===== src/rtl/lfsr_value_gen_pkg.sv =====
// Shared definitions for the LFSR value generator.
//   gen_state_e        : run/pause controller state
//   LFSR_WIDTH         : LFSR width used by the display path
//   LFSR_TAPS_16       : feedback mask, x^16+x^14+x^13+x^11
//   LFSR_DEFAULT_SEED  : reset state, also used in place of an all-zero seed
package lfsr_value_gen_pkg;

   typedef enum logic {
      ST_RUN    = 1'b0,
      ST_PAUSED = 1'b1
   } gen_state_e;

   localparam int          LFSR_WIDTH        = 16;
   localparam logic [15:0] LFSR_TAPS_16      = 16'hB400;
   localparam logic [15:0] LFSR_DEFAULT_SEED = 16'hACE1;

endpackage


===== src/rtl/lfsr_value_gen_if.sv =====
// Seed handshake and value stream between the generator and its neighbours.
//   seed_valid / seed_data / seed_ready : seed offer and acceptance
//   value       : {paused flag, LFSR state}
//   value_valid : one-cycle pulse when the LFSR state changes
//   step_count  : steps since reset or last seed load
// master = seed source / value consumer, slave = generator.
interface lfsr_value_gen_if
   import lfsr_value_gen_pkg::*;
#(
   parameter int WIDTH = LFSR_WIDTH
);
   logic             seed_valid;
   logic [WIDTH-1:0] seed_data;
   logic             seed_ready;
   logic [WIDTH:0]   value;
   logic             value_valid;
   logic [15:0]      step_count;

   modport master (
      output seed_valid, seed_data,
      input  seed_ready, value, value_valid, step_count
   );

   modport slave (
      input  seed_valid, seed_data,
      output seed_ready, value, value_valid, step_count
   );
endinterface


===== src/rtl/lfsr_value_gen_tick_prescaler.sv =====
// Step-rate prescaler: one-cycle tick every PRESCALE enabled cycles.
//   clk   : clock
//   clear : synchronous restart of the period (reset or seed load)
//   en    : count enable; the count holds while low
//   tick  : high in the last cycle of each period
// Implemented as a down-counter holding the cycles left in the period, so
// the terminal-count compare is against zero.
module tick_prescaler #(
   parameter int PRESCALE = 50_000_000
) (
   input  logic clk,
   input  logic clear,
   input  logic en,
   output logic tick
);
   localparam int CNT_W = (PRESCALE > 2) ? $clog2(PRESCALE) : 1;
   localparam logic [CNT_W-1:0] LOAD = CNT_W'(PRESCALE - 1);

   logic [CNT_W-1:0] cnt_q;

   always_ff @(posedge clk) begin
      if (clear) begin
         cnt_q <= LOAD;
      end else if (en) begin
         if (cnt_q == '0) cnt_q <= LOAD;
         else             cnt_q <= cnt_q - CNT_W'(1);
      end
   end

   assign tick = en && (cnt_q == '0);

endmodule


===== src/rtl/lfsr_value_gen.sv =====
// Prescaled 16-bit Fibonacci LFSR feeding the seven-segment multiplexer.
//   clk, reset : clock, synchronous active-high reset
//   toggle     : level, high pauses automatic stepping
//   step_req   : single-step pulse, honoured only while paused
//   bus        : seed handshake and value/value_valid/step_count outputs
//
// state     | meaning
// ----------+-----------------------------------------------------------
// ST_RUN    | prescaler counting, LFSR steps on each tick
// ST_PAUSED | prescaler frozen, LFSR steps only on step_req
module lfsr_value_gen
   import lfsr_value_gen_pkg::*;
#(
   parameter int               WIDTH        = LFSR_WIDTH,
   parameter logic [WIDTH-1:0] TAPS         = LFSR_TAPS_16,
   parameter logic [WIDTH-1:0] DEFAULT_SEED = LFSR_DEFAULT_SEED,
   parameter int               PRESCALE     = 50_000_000
) (
   input  logic                 clk,
   input  logic                 reset,
   input  logic                 toggle,
   input  logic                 step_req,
   lfsr_value_gen_if.slave      bus
);
   gen_state_e       state_q;
   logic             paused_q;
   logic [WIDTH-1:0] lfsr_q;
   logic             value_valid_q;
   logic [15:0]      step_count_q;

   logic             seed_xfer;
   logic [WIDTH-1:0] seed_word;
   logic [WIDTH-1:0] lfsr_next;
   logic             tick;
   logic             do_step;

   assign bus.seed_ready = !reset;
   assign seed_xfer      = bus.seed_valid && !reset;
   assign seed_word      = (bus.seed_data == '0) ? DEFAULT_SEED : bus.seed_data;
   assign lfsr_next      = {lfsr_q[WIDTH-2:0], ^(lfsr_q & TAPS)};

   tick_prescaler #(
      .PRESCALE (PRESCALE)
   ) u_prescaler (
      .clk   (clk),
      .clear (reset || seed_xfer),
      .en    (state_q == ST_RUN),
      .tick  (tick)
   );

   // A seed load wins over any step in the same cycle; the step is lost.
   assign do_step = !seed_xfer &&
                    (tick || ((state_q == ST_PAUSED) && step_req));

   always_ff @(posedge clk) begin
      if (reset) begin
         state_q  <= ST_RUN;
         paused_q <= 1'b0;
      end else begin
         state_q  <= toggle ? ST_PAUSED : ST_RUN;
         paused_q <= toggle;
      end
   end

   always_ff @(posedge clk) begin
      if (reset) begin
         lfsr_q        <= DEFAULT_SEED;
         step_count_q  <= '0;
         value_valid_q <= 1'b0;
      end else begin
         value_valid_q <= 1'b0;
         if (seed_xfer) begin
            lfsr_q        <= seed_word;
            step_count_q  <= '0;
            value_valid_q <= (seed_word != lfsr_q);
         end else if (do_step) begin
            lfsr_q        <= lfsr_next;
            step_count_q  <= step_count_q + 16'd1;
            value_valid_q <= 1'b1;
         end
      end
   end

   assign bus.value       = {paused_q, lfsr_q};
   assign bus.value_valid = value_valid_q;
   assign bus.step_count  = step_count_q;

endmodule

===== src/flat_wrapper.sv =====
// flat-port wrapper written by rule: the top's interface ports become plain ports
module lfsr_value_gen_flat import lfsr_value_gen_pkg::*;
#(
   parameter int               WIDTH        = LFSR_WIDTH,
   parameter logic [WIDTH-1:0] TAPS         = LFSR_TAPS_16,
   parameter logic [WIDTH-1:0] DEFAULT_SEED = LFSR_DEFAULT_SEED,
   parameter int               PRESCALE     = 50_000_000
)
  (clk, reset, toggle, step_req, bus_seed_valid, bus_seed_data, bus_seed_ready, bus_value, bus_value_valid, bus_step_count);
  lfsr_value_gen_if #(.WIDTH(WIDTH)) bus_i ();
  input  logic clk;
  input  logic reset;
  input  logic toggle;
  input  logic step_req;
  input wire logic [$bits(bus_i.seed_valid)-1:0] bus_seed_valid;
  input wire logic [$bits(bus_i.seed_data)-1:0] bus_seed_data;
  output wire logic [$bits(bus_i.seed_ready)-1:0] bus_seed_ready;
  output wire logic [$bits(bus_i.value)-1:0] bus_value;
  output wire logic [$bits(bus_i.value_valid)-1:0] bus_value_valid;
  output wire logic [$bits(bus_i.step_count)-1:0] bus_step_count;
  assign bus_i.seed_valid = bus_seed_valid;
  assign bus_i.seed_data = bus_seed_data;
  assign bus_seed_ready = bus_i.seed_ready;
  assign bus_value = bus_i.value;
  assign bus_value_valid = bus_i.value_valid;
  assign bus_step_count = bus_i.step_count;
  lfsr_value_gen #(.WIDTH(WIDTH), .TAPS(TAPS), .DEFAULT_SEED(DEFAULT_SEED), .PRESCALE(PRESCALE)) u_core (.clk(clk), .reset(reset), .toggle(toggle), .step_req(step_req), .bus(bus_i));
endmodule

===== config.mk =====
export PLATFORM = asap7
export DESIGN_NAME = lfsr_value_gen_flat
export DESIGN_NICKNAME = d
export VERILOG_FILES = /design/src/rtl/lfsr_value_gen_pkg.sv /design/src/rtl/lfsr_value_gen_if.sv /design/src/rtl/lfsr_value_gen_tick_prescaler.sv /design/src/rtl/lfsr_value_gen.sv /design/src/flat_wrapper.sv
export SDC_FILE = /design/constraint.sdc
export NUM_CORES = 1
export LEC_CHECK = 0
export ABC_AREA = 1
export BUFFER_PORTS_ARGS = -buffer_cell BUFx2_ASAP7_75t_R
export CORE_MARGIN = 1.5
export CORE_UTILIZATION = 40
export CORNER = BC
export CTS_CLUSTER_DIAMETER = 50
export DETAILED_ROUTE_END_ITERATION = 10
export SLEW_MARGIN = 20
export SYNTH_ARGS = -nofsm -noshare
export SYNTH_HDL_FRONTEND = slang
export SYNTH_SLANG_ARGS = --single-unit
export TNS_END_PERCENT = 50

===== constraint.sdc =====
# times in ps, capacitances in fF
create_clock -name clk -period 280 [get_ports clk]
set_input_delay 42 -clock clk [delete_from_list [all_inputs] [get_ports clk]]
set_output_delay 42 -clock clk [all_outputs]
set_load 10 [all_outputs]

== Word level (Yosys, flattened, before mapping) ==
Cells that the tools add are included.

* Register bits: 61
* Latch bits: 0
* Memory bits (writable): 0
* ROM bits: 0
* Output and inout port bits: 35
* Word-level logic and storage cells: 30
* Memories: 0

* $add $sub $neg: 2
* $mul: 0
* Div/mod/pow operators: 0
* Order comparisons: 0
* Equality and inequality tests: 1
* Shifts and indexed selects: 0
* Mux-type cells: 7
* Bitwise logic cells: 1
* Reductions and logical operators: 13

{| class="wikitable"
|+ Operators with widths
! cell !! count
|-
| $mux 16 || 3
|-
| $logic_not 26->1 || 1
|-
| $mux 26 || 1
|-
| $sub 26x1->26 const B || 1
|-
| $add 16x1->16 const B || 1
|-
| $logic_not 16->1 || 1
|-
| $ne 16x16->1 || 1
|-
| $reduce_xor 16->1 || 1
|-
| $logic_and 1x1->1 || 4
|-
| $mux 1 || 3
|-
| $logic_not 1->1 || 2
|-
| $logic_or 1x1->1 || 2
|-
| $reduce_bool 2->1 || 1
|-
| $reduce_or 2->1 || 1
|-
| $not 1->1 || 1
|}

== Longest topological paths before layout ==
Gate-level depths: netlist of run 1.

* Depth after elaboration: 6
* Depth in mapped cells: 11
* Depth with buffers taken out: 9

== By module ==
A second synthesis of run 1 with hierarchy kept.

* Cells, all modules: 429
* Area total of the unflattened synthesis: 53.800 um2

{| class="wikitable"
|+ By module, submodules not included
! module !! instances !! cells an instance !! area an instance (um2) !! seq. area each (um2)
|-
| lfsr_value_gen || 1 || 261 || 31.595 || 9.914
|-
| tick_prescaler || 1 || 168 || 22.205 || 7.582
|}

== Worst setup path before layout of run 1 ==
Ideal clock, no wire load.

* Path kind: register to register
* From: register u_core.step_count_q[4], in the netlist u_core.bus.step_count[4]
* To: register u_core.step_count_q[11], in the netlist u_core.bus.step_count[11]
* Arrival: 201.1 ps
* Required time: 266.1 ps
* Setup slack: 65.0 ps
* Stages on the path, launching flop included: 9
* Path buffers: 0
* Cells stage by stage: DFFHQNx1 -> INVx1 -> AND4x1 -> NAND2x1 -> NOR2x1 -> NAND2x1 -> XOR2x2 -> NAND2x1 -> AOI21x1

* Word-level cells in the longest chain between the ends: 1

{| class="wikitable"
|+ Ends and longest elaborated chain
! element !! RTL line !! source
|-
| start: declaration || lfsr_value_gen.sv:29 || <nowiki>logic [15:0] step_count_q;</nowiki>
|-
| start signal: assignment || lfsr_value_gen.sv:78 || <nowiki>step_count_q <= step_count_q + 16'd1;</nowiki>
|-
| $add 16x1->16 || lfsr_value_gen.sv:78 ||
|}

No other way between the ends.
A chain may end at the register's enable or synchronous reset.

== Worst setup path in the final report of run 1 ==
* From: register u_core.u_prescaler.cnt_q[21]
* To: register u_core.step_count_q[12], in the netlist u_core.bus.step_count[12]

* Word-level cells in the longest chain between the ends: 4

{| class="wikitable"
|+ Ends and longest elaborated chain
! element !! RTL line !! source
|-
| start: declaration || lfsr_value_gen_tick_prescaler.sv:19 || <nowiki>logic [CNT_W-1:0] cnt_q;</nowiki>
|-
| start signal: assignment || lfsr_value_gen_tick_prescaler.sv:26 || <nowiki>else cnt_q <= cnt_q - CNT_W'(1);</nowiki>
|-
| $logic_not 26->1 || lfsr_value_gen_tick_prescaler.sv:30 || <nowiki>assign tick = en && (cnt_q == '0);</nowiki>
|-
| $logic_and 1x1->1 || lfsr_value_gen_tick_prescaler.sv:30 ||
|-
| $logic_or 1x1->1 || lfsr_value_gen.sv:53 || <nowiki>(tick || ((state_q == ST_PAUSED) && step_req));</nowiki>
|-
| $logic_and 1x1->1 || lfsr_value_gen.sv:52 || <nowiki>assign do_step = !seed_xfer &&</nowiki>
|}

No other way between the ends.

==> results of run 1 <==
## cells in the mapped netlist (2+ instances only)
cell       n  area share (%)
NOR2x1    49             7.5
OAI21x1   39             8.0
INVx1     59             4.5
NOR2x2     6             1.5
XNOR2x2    4             1.1
AND3x1     7             1.1
NAND3x1    6             1.7
NAND3x2    2             1.0
OA211x2    2            0.41
DFFHQNx1  60              31
INVx2      2            0.20
AO22x1     4            0.92
AO21x1    30             4.6
NAND2x1   79              12
XOR2x2    23             6.5
OR3x1      2            0.31
AND2x2    11             1.7
AOI21x1   42             8.6
BUFx6f     3            0.77
BUFx2     10             1.3
NOR3x1     5             1.4
NAND2x2    6             1.5
## stage by stage
stage | cell area [um^2] | setup WS (ps) | utilization [%] | cells
floorplan | 57.0 | 65.0 | - | 462
global placement | 62.9 | 45.1 | 45.6 | 598
detailed placement | 62.9 | 41.0 | 45.6 | 598
CTS | 64.7 | 46.8 | 46.9 | 612
global route | 64.7 | 36.1 | 46.9 | 612
finish | 64.7 | 44.9 | 46.9 | 612
## cells by family (layout without fill, tap and decap cells)
family / Yosys count / in the layout
xor+xnor: 27 / 27
compound gates: 120 / 120
buf+inv: 78 / 142
simple gates: 177 / 177
flops: 60 / 60
## how the worst max path moves through the flow
stage                                       startpoint                   endpoint  slack [ps]  cells after the start
after global routing      u_core.u_prescaler.cnt_q[21]  u_core.bus.step_count[12]          36                      9
after global placement    u_core.u_prescaler.cnt_q[21]  u_core.bus.step_count[11]          45                      9
after CTS                 u_core.u_prescaler.cnt_q[21]  u_core.bus.step_count[12]          47                      9
after detailed placement  u_core.u_prescaler.cnt_q[21]  u_core.bus.step_count[12]          41                      9
final                     u_core.u_prescaler.cnt_q[21]  u_core.bus.step_count[12]          45                      9
after floorplan               u_core.bus.step_count[4]  u_core.bus.step_count[11]          65                      8
## flip-flops by register name, indices dropped and copies added (netlist names)
| signal | cells |
|---|---|
| u_core.u_prescaler.cnt_q | 26 |
| u_core.bus.step_count | 16 |
| u_core.lfsr_q | 16 |
| u_core.bus.value_valid | 1 |
| u_core.paused_q | 1 |
## critical path, stage by stage (launching register included)
cell and delay (ps):
DFFHQNx1 52, NAND2x2 21, NOR2x2 12, NAND2x2 13, NOR3x1 18, NAND3x1 21
AOI21x1 37, BUFx6f 30, NAND2x1 13, AOI21x1 9
## layer usage
metal	share of wire [%]	global-route usage, %	vias up
M4	7.0	2.20	48
M3	49	12.6	154
M2	39	12.9	2081
M1	-	-	1584
M7	0	0	-
M6	0	0	0
M5	4.2	2.55	0
## final cells by class
cell class	instances	area, um^2
fillers	744	73.2
multi-input cells	324	35.1
flip-flops and latches	60	17.5
repair buffers	65	4.94
inverters	63	2.89
well taps	86	2.51
clock buffers	14	1.81
## power breakdown
| group | internal, W | leakage (nW) | total, W | switching [W] |
|---|---|---|---|---|
| combinational | 0.0000475 | 28.5 | 0.000140 | 0.0000929 |
| sequential | 0.000331 | 8.89 | 0.000336 | 0.00000550 |
| clock | 0.000161 | 1.50 | 0.000278 | 0.000117 |
==> summary.txt, run 1 <==
Outcome = complete, no violations
ANT nets after route = 0
Cts hold-fix bufs = 0
WL per Instance = 1.80 um
Die ar. = 223 um^2
Compound-Gate Fraction of Synth Area = 23.3%
Commonest non-fill, non-tap cell in the layout = NAND2x1
Final #Nets = 544
Max Freq = 4250 MHz
Vias in the first global route = 3,769
Post-CTS resize count = 0
DR WL M3 = 544 um
Share of cells above drive strength 1 = 26.6%
Maximum level of the CTS H-tree = 3
Worst clock skew = 2.67 ps
Most frequent cells in the layout = NAND2x1 (79), DFFHQNx1 (60), INVx1 (59)
Area Growth Syn to Fin = 13.6%
Sequential fraction of the synthesis area = 30.7%
Crit path DAT = 279 ps
Core area = 138 um^2
Setup Fix Bufs, Post-CTS = 0
Crit path launch type = register
Clock sink count = 60
Pre-antenna DRT Iters = 4
Largest family of logic cells by synthesized area = simple AND/OR/NAND/NOR gates
Total of max-cap violations = 0
Fin. max-slew vios = 0
Final-report hold violation count = 0
Final period util = 84.0%
Worst Path Required = 324 ps
Slew Limit Headroom = 72.9%
FF-to-FF path depth = 9
Synth async-reset ratio = 0%
Worst skew pair latency = 46 ps
Setup Viol. Count Final = 0
Yosys cell types = 33
Post-synthesis simple-gate area fraction = 30.7%
Seq cells post-synth = 60
Tot GR Track Use = 6.22%
Total routed wire length on the M2 layer = 433 um
Diode count = 0
Total congestion overflow = 0
Worst hold stages = 2
Root Driver = BUFx4
PD cells = 11,700 nW/um^2
Worst Min Path Start = toggle
Mapped Avg Cell Area = 0.123 um^2
Routed wl M4 = 77 um
Crit. End Element = register
Syn Std Cell Area = 57.0 um^2
RSZ-0062 raised after global routing = false
Starting DRT DRC Count = 100
Clock Tree Buf Depth = 2
IR drop worst, VDD = 4.10 mV
Die Span Y = 14.9 um
Hold Path Sink = u_core.paused_q
Worst-margin pin slew = 86.6 ps
First-pass GRT wire length = 1780 um
Final setup TNS = 0 ps
Reg-to-Reg Start = u_core.u_prescaler.cnt_q[21]
Reg2reg end = u_core.bus.step_count[12]
TritonCTS clock tree = done
Number of remaining DRC errors = 0
Total number of yosys warnings = 1
Setup CP Type = reg -> reg
Top_reg_cell synth = DFFHQNx1
Pleak = 38.9 nW
Post-Route WL = 1100 um
Vias per std cell = 6.32
Pwr Total = 0.000755 W
Via count = 3,867
Clock transition at path regs = 15 ps
Largest net degree at the start of global routing = 25
Hold WS = 8.78 ps
Net Count, Synth = 483
XOR/XNOR Fraction of Synth Area = 7.60%
Initial Util = 41.3%
Largest fanout on the critical path = 12
Tmin final = 235 ps
Post-synthesis adder-cell area fraction = 0%
Die width = 14.9 um
Num CTS Buffers = 9
Final HPWL DP = 848 um
Cells after Synth = 462
Reg-to-reg slack, setup = 45 ps
HP Class = in -> reg
Row count = 43
RePlAce Congestion = 0.525
Port-buffer cells = 55
Io pins = 56
Note: power is estimated with default switching activity, not from simulation.
==> inputs of run 2 (changes only) <==
clock period = 210 ps   (was 280 ps; I/O delays follow)
==> run 2 against run 1 <==
Clock skew fell by 0.18 ps. Global-route usage rose by 0.12 points. Core utilization rose by 2.4 points. Final area rose by 5.2%. Via count rose by 2.8%. Total power rose by 36%. Die area did not move. Sequential share of layout area fell by 1.3 points. Register-to-register slack got worse by 36 ps. Worst hold slack improved by 0.69 ps. Highest routed layer unchanged.
==> summary.txt, run 2 (synthesis results as in run 1) <==
Outcome = complete, no violations
Worst Min Path Start = toggle
PD cells = 15,100 nW/um^2
Number of remaining DRC errors = 0
Setup Viol. Count Final = 0
Post-Place Cells = 627
Reg-to-Reg Start = u_core.u_prescaler.cnt_q[21]
Reg2reg end = u_core.bus.step_count[9]
Io pins = 56
Via count = 3,974
Pleak = 42.9 nW
FF-to-FF path depth = 10
Post-route worst setup slack = 8.60 ps
Final HPWL DP = 883 um
Worst-margin pin slew = 55.8 ps
Core area = 138 um^2
Root Driver = BUFx4
M4 Usage GRT = 2.17%
First-pass GRT wire length = 1820 um
Clock Tree Buf Depth = 2
Reg-to-reg slack, setup = 9 ps
Largest Register = u_core.u_prescaler.cnt_q
Reg area = 17.5 um^2
Row count = 43
Final-report hold violation count = 0
Worst skew pair latency = 46 ps
Commonest non-fill, non-tap cell in the layout = NAND2x1
Die width = 14.9 um
Layer with the highest usage = M2
Tmin final = 201 ps
Placed cell area = 65.7 um^2
Total congestion overflow = 0
Max Freq = 4970 MHz
M2 Usage GRT = 14.2%
RePlAce Congestion = 0.522
Setup CP Type = reg -> reg
Most frequent cells in the layout = NAND2x1 (78), INVx1 (58), DFFHQNx1 (58)
Final non-filler cell total = 645
Fin. max-slew vios = 0
Share of cells above drive strength 1 = 31.7%
Final #Nets = 577
Worst clock skew = 2.49 ps
Die Span Y = 14.9 um
Crit path DAT = 246 ps
Initial Util = 41.3%
Diode count = 0
Fill cells = 744
Utilization after layout = 49.4%
Final period util = 95.9%
Clock sink count = 60
Tot GR Track Use = 6.34%
Crit. End Element = register
Port-buffer cells = 55
Total of max-cap violations = 0
Worst Path Required = 254 ps
M3 GRT Util = 12.0%
Pre-antenna DRT Iters = 4
Num CTS Buffers = 9
Post-Route WL = 1120 um
Crit path launch type = register
Clock transition at path regs = 15 ps
Multi-input gate area = 35.1 um^2
IR drop worst, VDD = 4.48 mV
Hold WS = 9.47 ps
Largest register FFs = 26
Maximum level of the CTS H-tree = 3
Hold Path Sink = u_core.paused_q
TritonCTS clock tree = done
ANT nets after route = 0
RSZ-0062 raised after global routing = true
WL per Instance = 1.74 um
Fin area = 68.1 um^2
Largest fanout on the critical path = 9
Slew Limit Headroom = 82.6%
HP Class = in -> reg
Starting DRT DRC Count = 65
Largest net degree at the start of global routing = 25
Area Growth Syn to Fin = 19.5%
Vias per std cell = 6.16
Pre-CTS setup slack = -1.03 ps
Worst hold stages = 3
Vias in the first global route = 3,747
Die ar. = 223 um^2
run 2: how the worst max path moves through the flow:
stage / start / end / slack, ps / depth (start not counted)
3_3_place_gp: u_core.u_prescaler.cnt_q[0] / u_core.bus.step_count[15] / 2 / 9
4_1_cts: u_core.u_prescaler.cnt_q[0] / u_core.bus.step_count[8] / 4 / 9
6_report: u_core.u_prescaler.cnt_q[21] / u_core.bus.step_count[9] / 9 / 10
2_1_floorplan: u_core.u_prescaler.cnt_q[17] / u_core.bus.step_count[13] / 0.07 / 11
3_5_place_dp: u_core.u_prescaler.cnt_q[0] / u_core.bus.step_count[14] / -1 / 9
5_1_grt: u_core.u_prescaler.cnt_q[1] / u_core.bus.step_count[15] / -2 / 10
run 2: timing repair:
| item | 4_1_cts | 5_1_grt |
|---|---|---|
| setup buffers | 0 | 3 |
| setup endpoints to repair | 0 | 21 |
| resized for setup | 0 | 1 |
| hold buffers | 1 | 0 |
| hold endpoints to repair | 1 | 0 |
run 2: area by class of cell:
| type | instances | share of cell area [%] |
|---|---|---|
| multi-input combinational | 324 | 51.6 |
| sequential | 60 | 25.7 |
| timing repair buffer | 98 | 11.9 |
| inverter | 63 | 4.26 |
| tap | 86 | 3.68 |
| clock buffer | 14 | 2.78 |
run 2: report_power, final:
group / leakage [nW] / switching (W) / internal [W]
clock network: 1.59 / 0.000160 / 0.000226
registers: 8.93 / 0.00000663 / 0.000441
logic: 32.4 / 0.000126 / 0.0000697
total: 42.9 / 0.000293 / 0.000737
run 2: per-layer routing:
| metal | vias up | share of wire [%] | routed length [um] |
|---|---|---|---|
| M7 | - | 0 | 0 |
| M6 | 0 | 0 | 0 |
| M5 | 0 | 3.8 | 43 |
| M4 | 52 | 6.5 | 73 |
| M3 | 138 | 48 | 535 |
| M2 | 2134 | 42 | 470 |
| M1 | 1650 | - | - |
run 2: critical path: stages (launching register included):
cell	delay (ps)
DFFHQNx2	47
NAND2x2	16
NOR2x2	11
NAND2x2	13
NOR3x1	17
NAND3x1	20
AOI21x1	14
BUFx6f	18
BUFx6f	18
NAND2x1	11
AOI21x1	9
run 2: metrics by stage:
stage | setup TNS (ps) | power [W]
2_1_floorplan | 0 | 0.000617
3_3_place_gp | 0 | 0.000658
3_5_place_dp | -4.55 | 0.000658
4_1_cts | 0 | 0.00103
5_1_grt | -7.01 | 0.00106
6_report | 0 | 0.00103
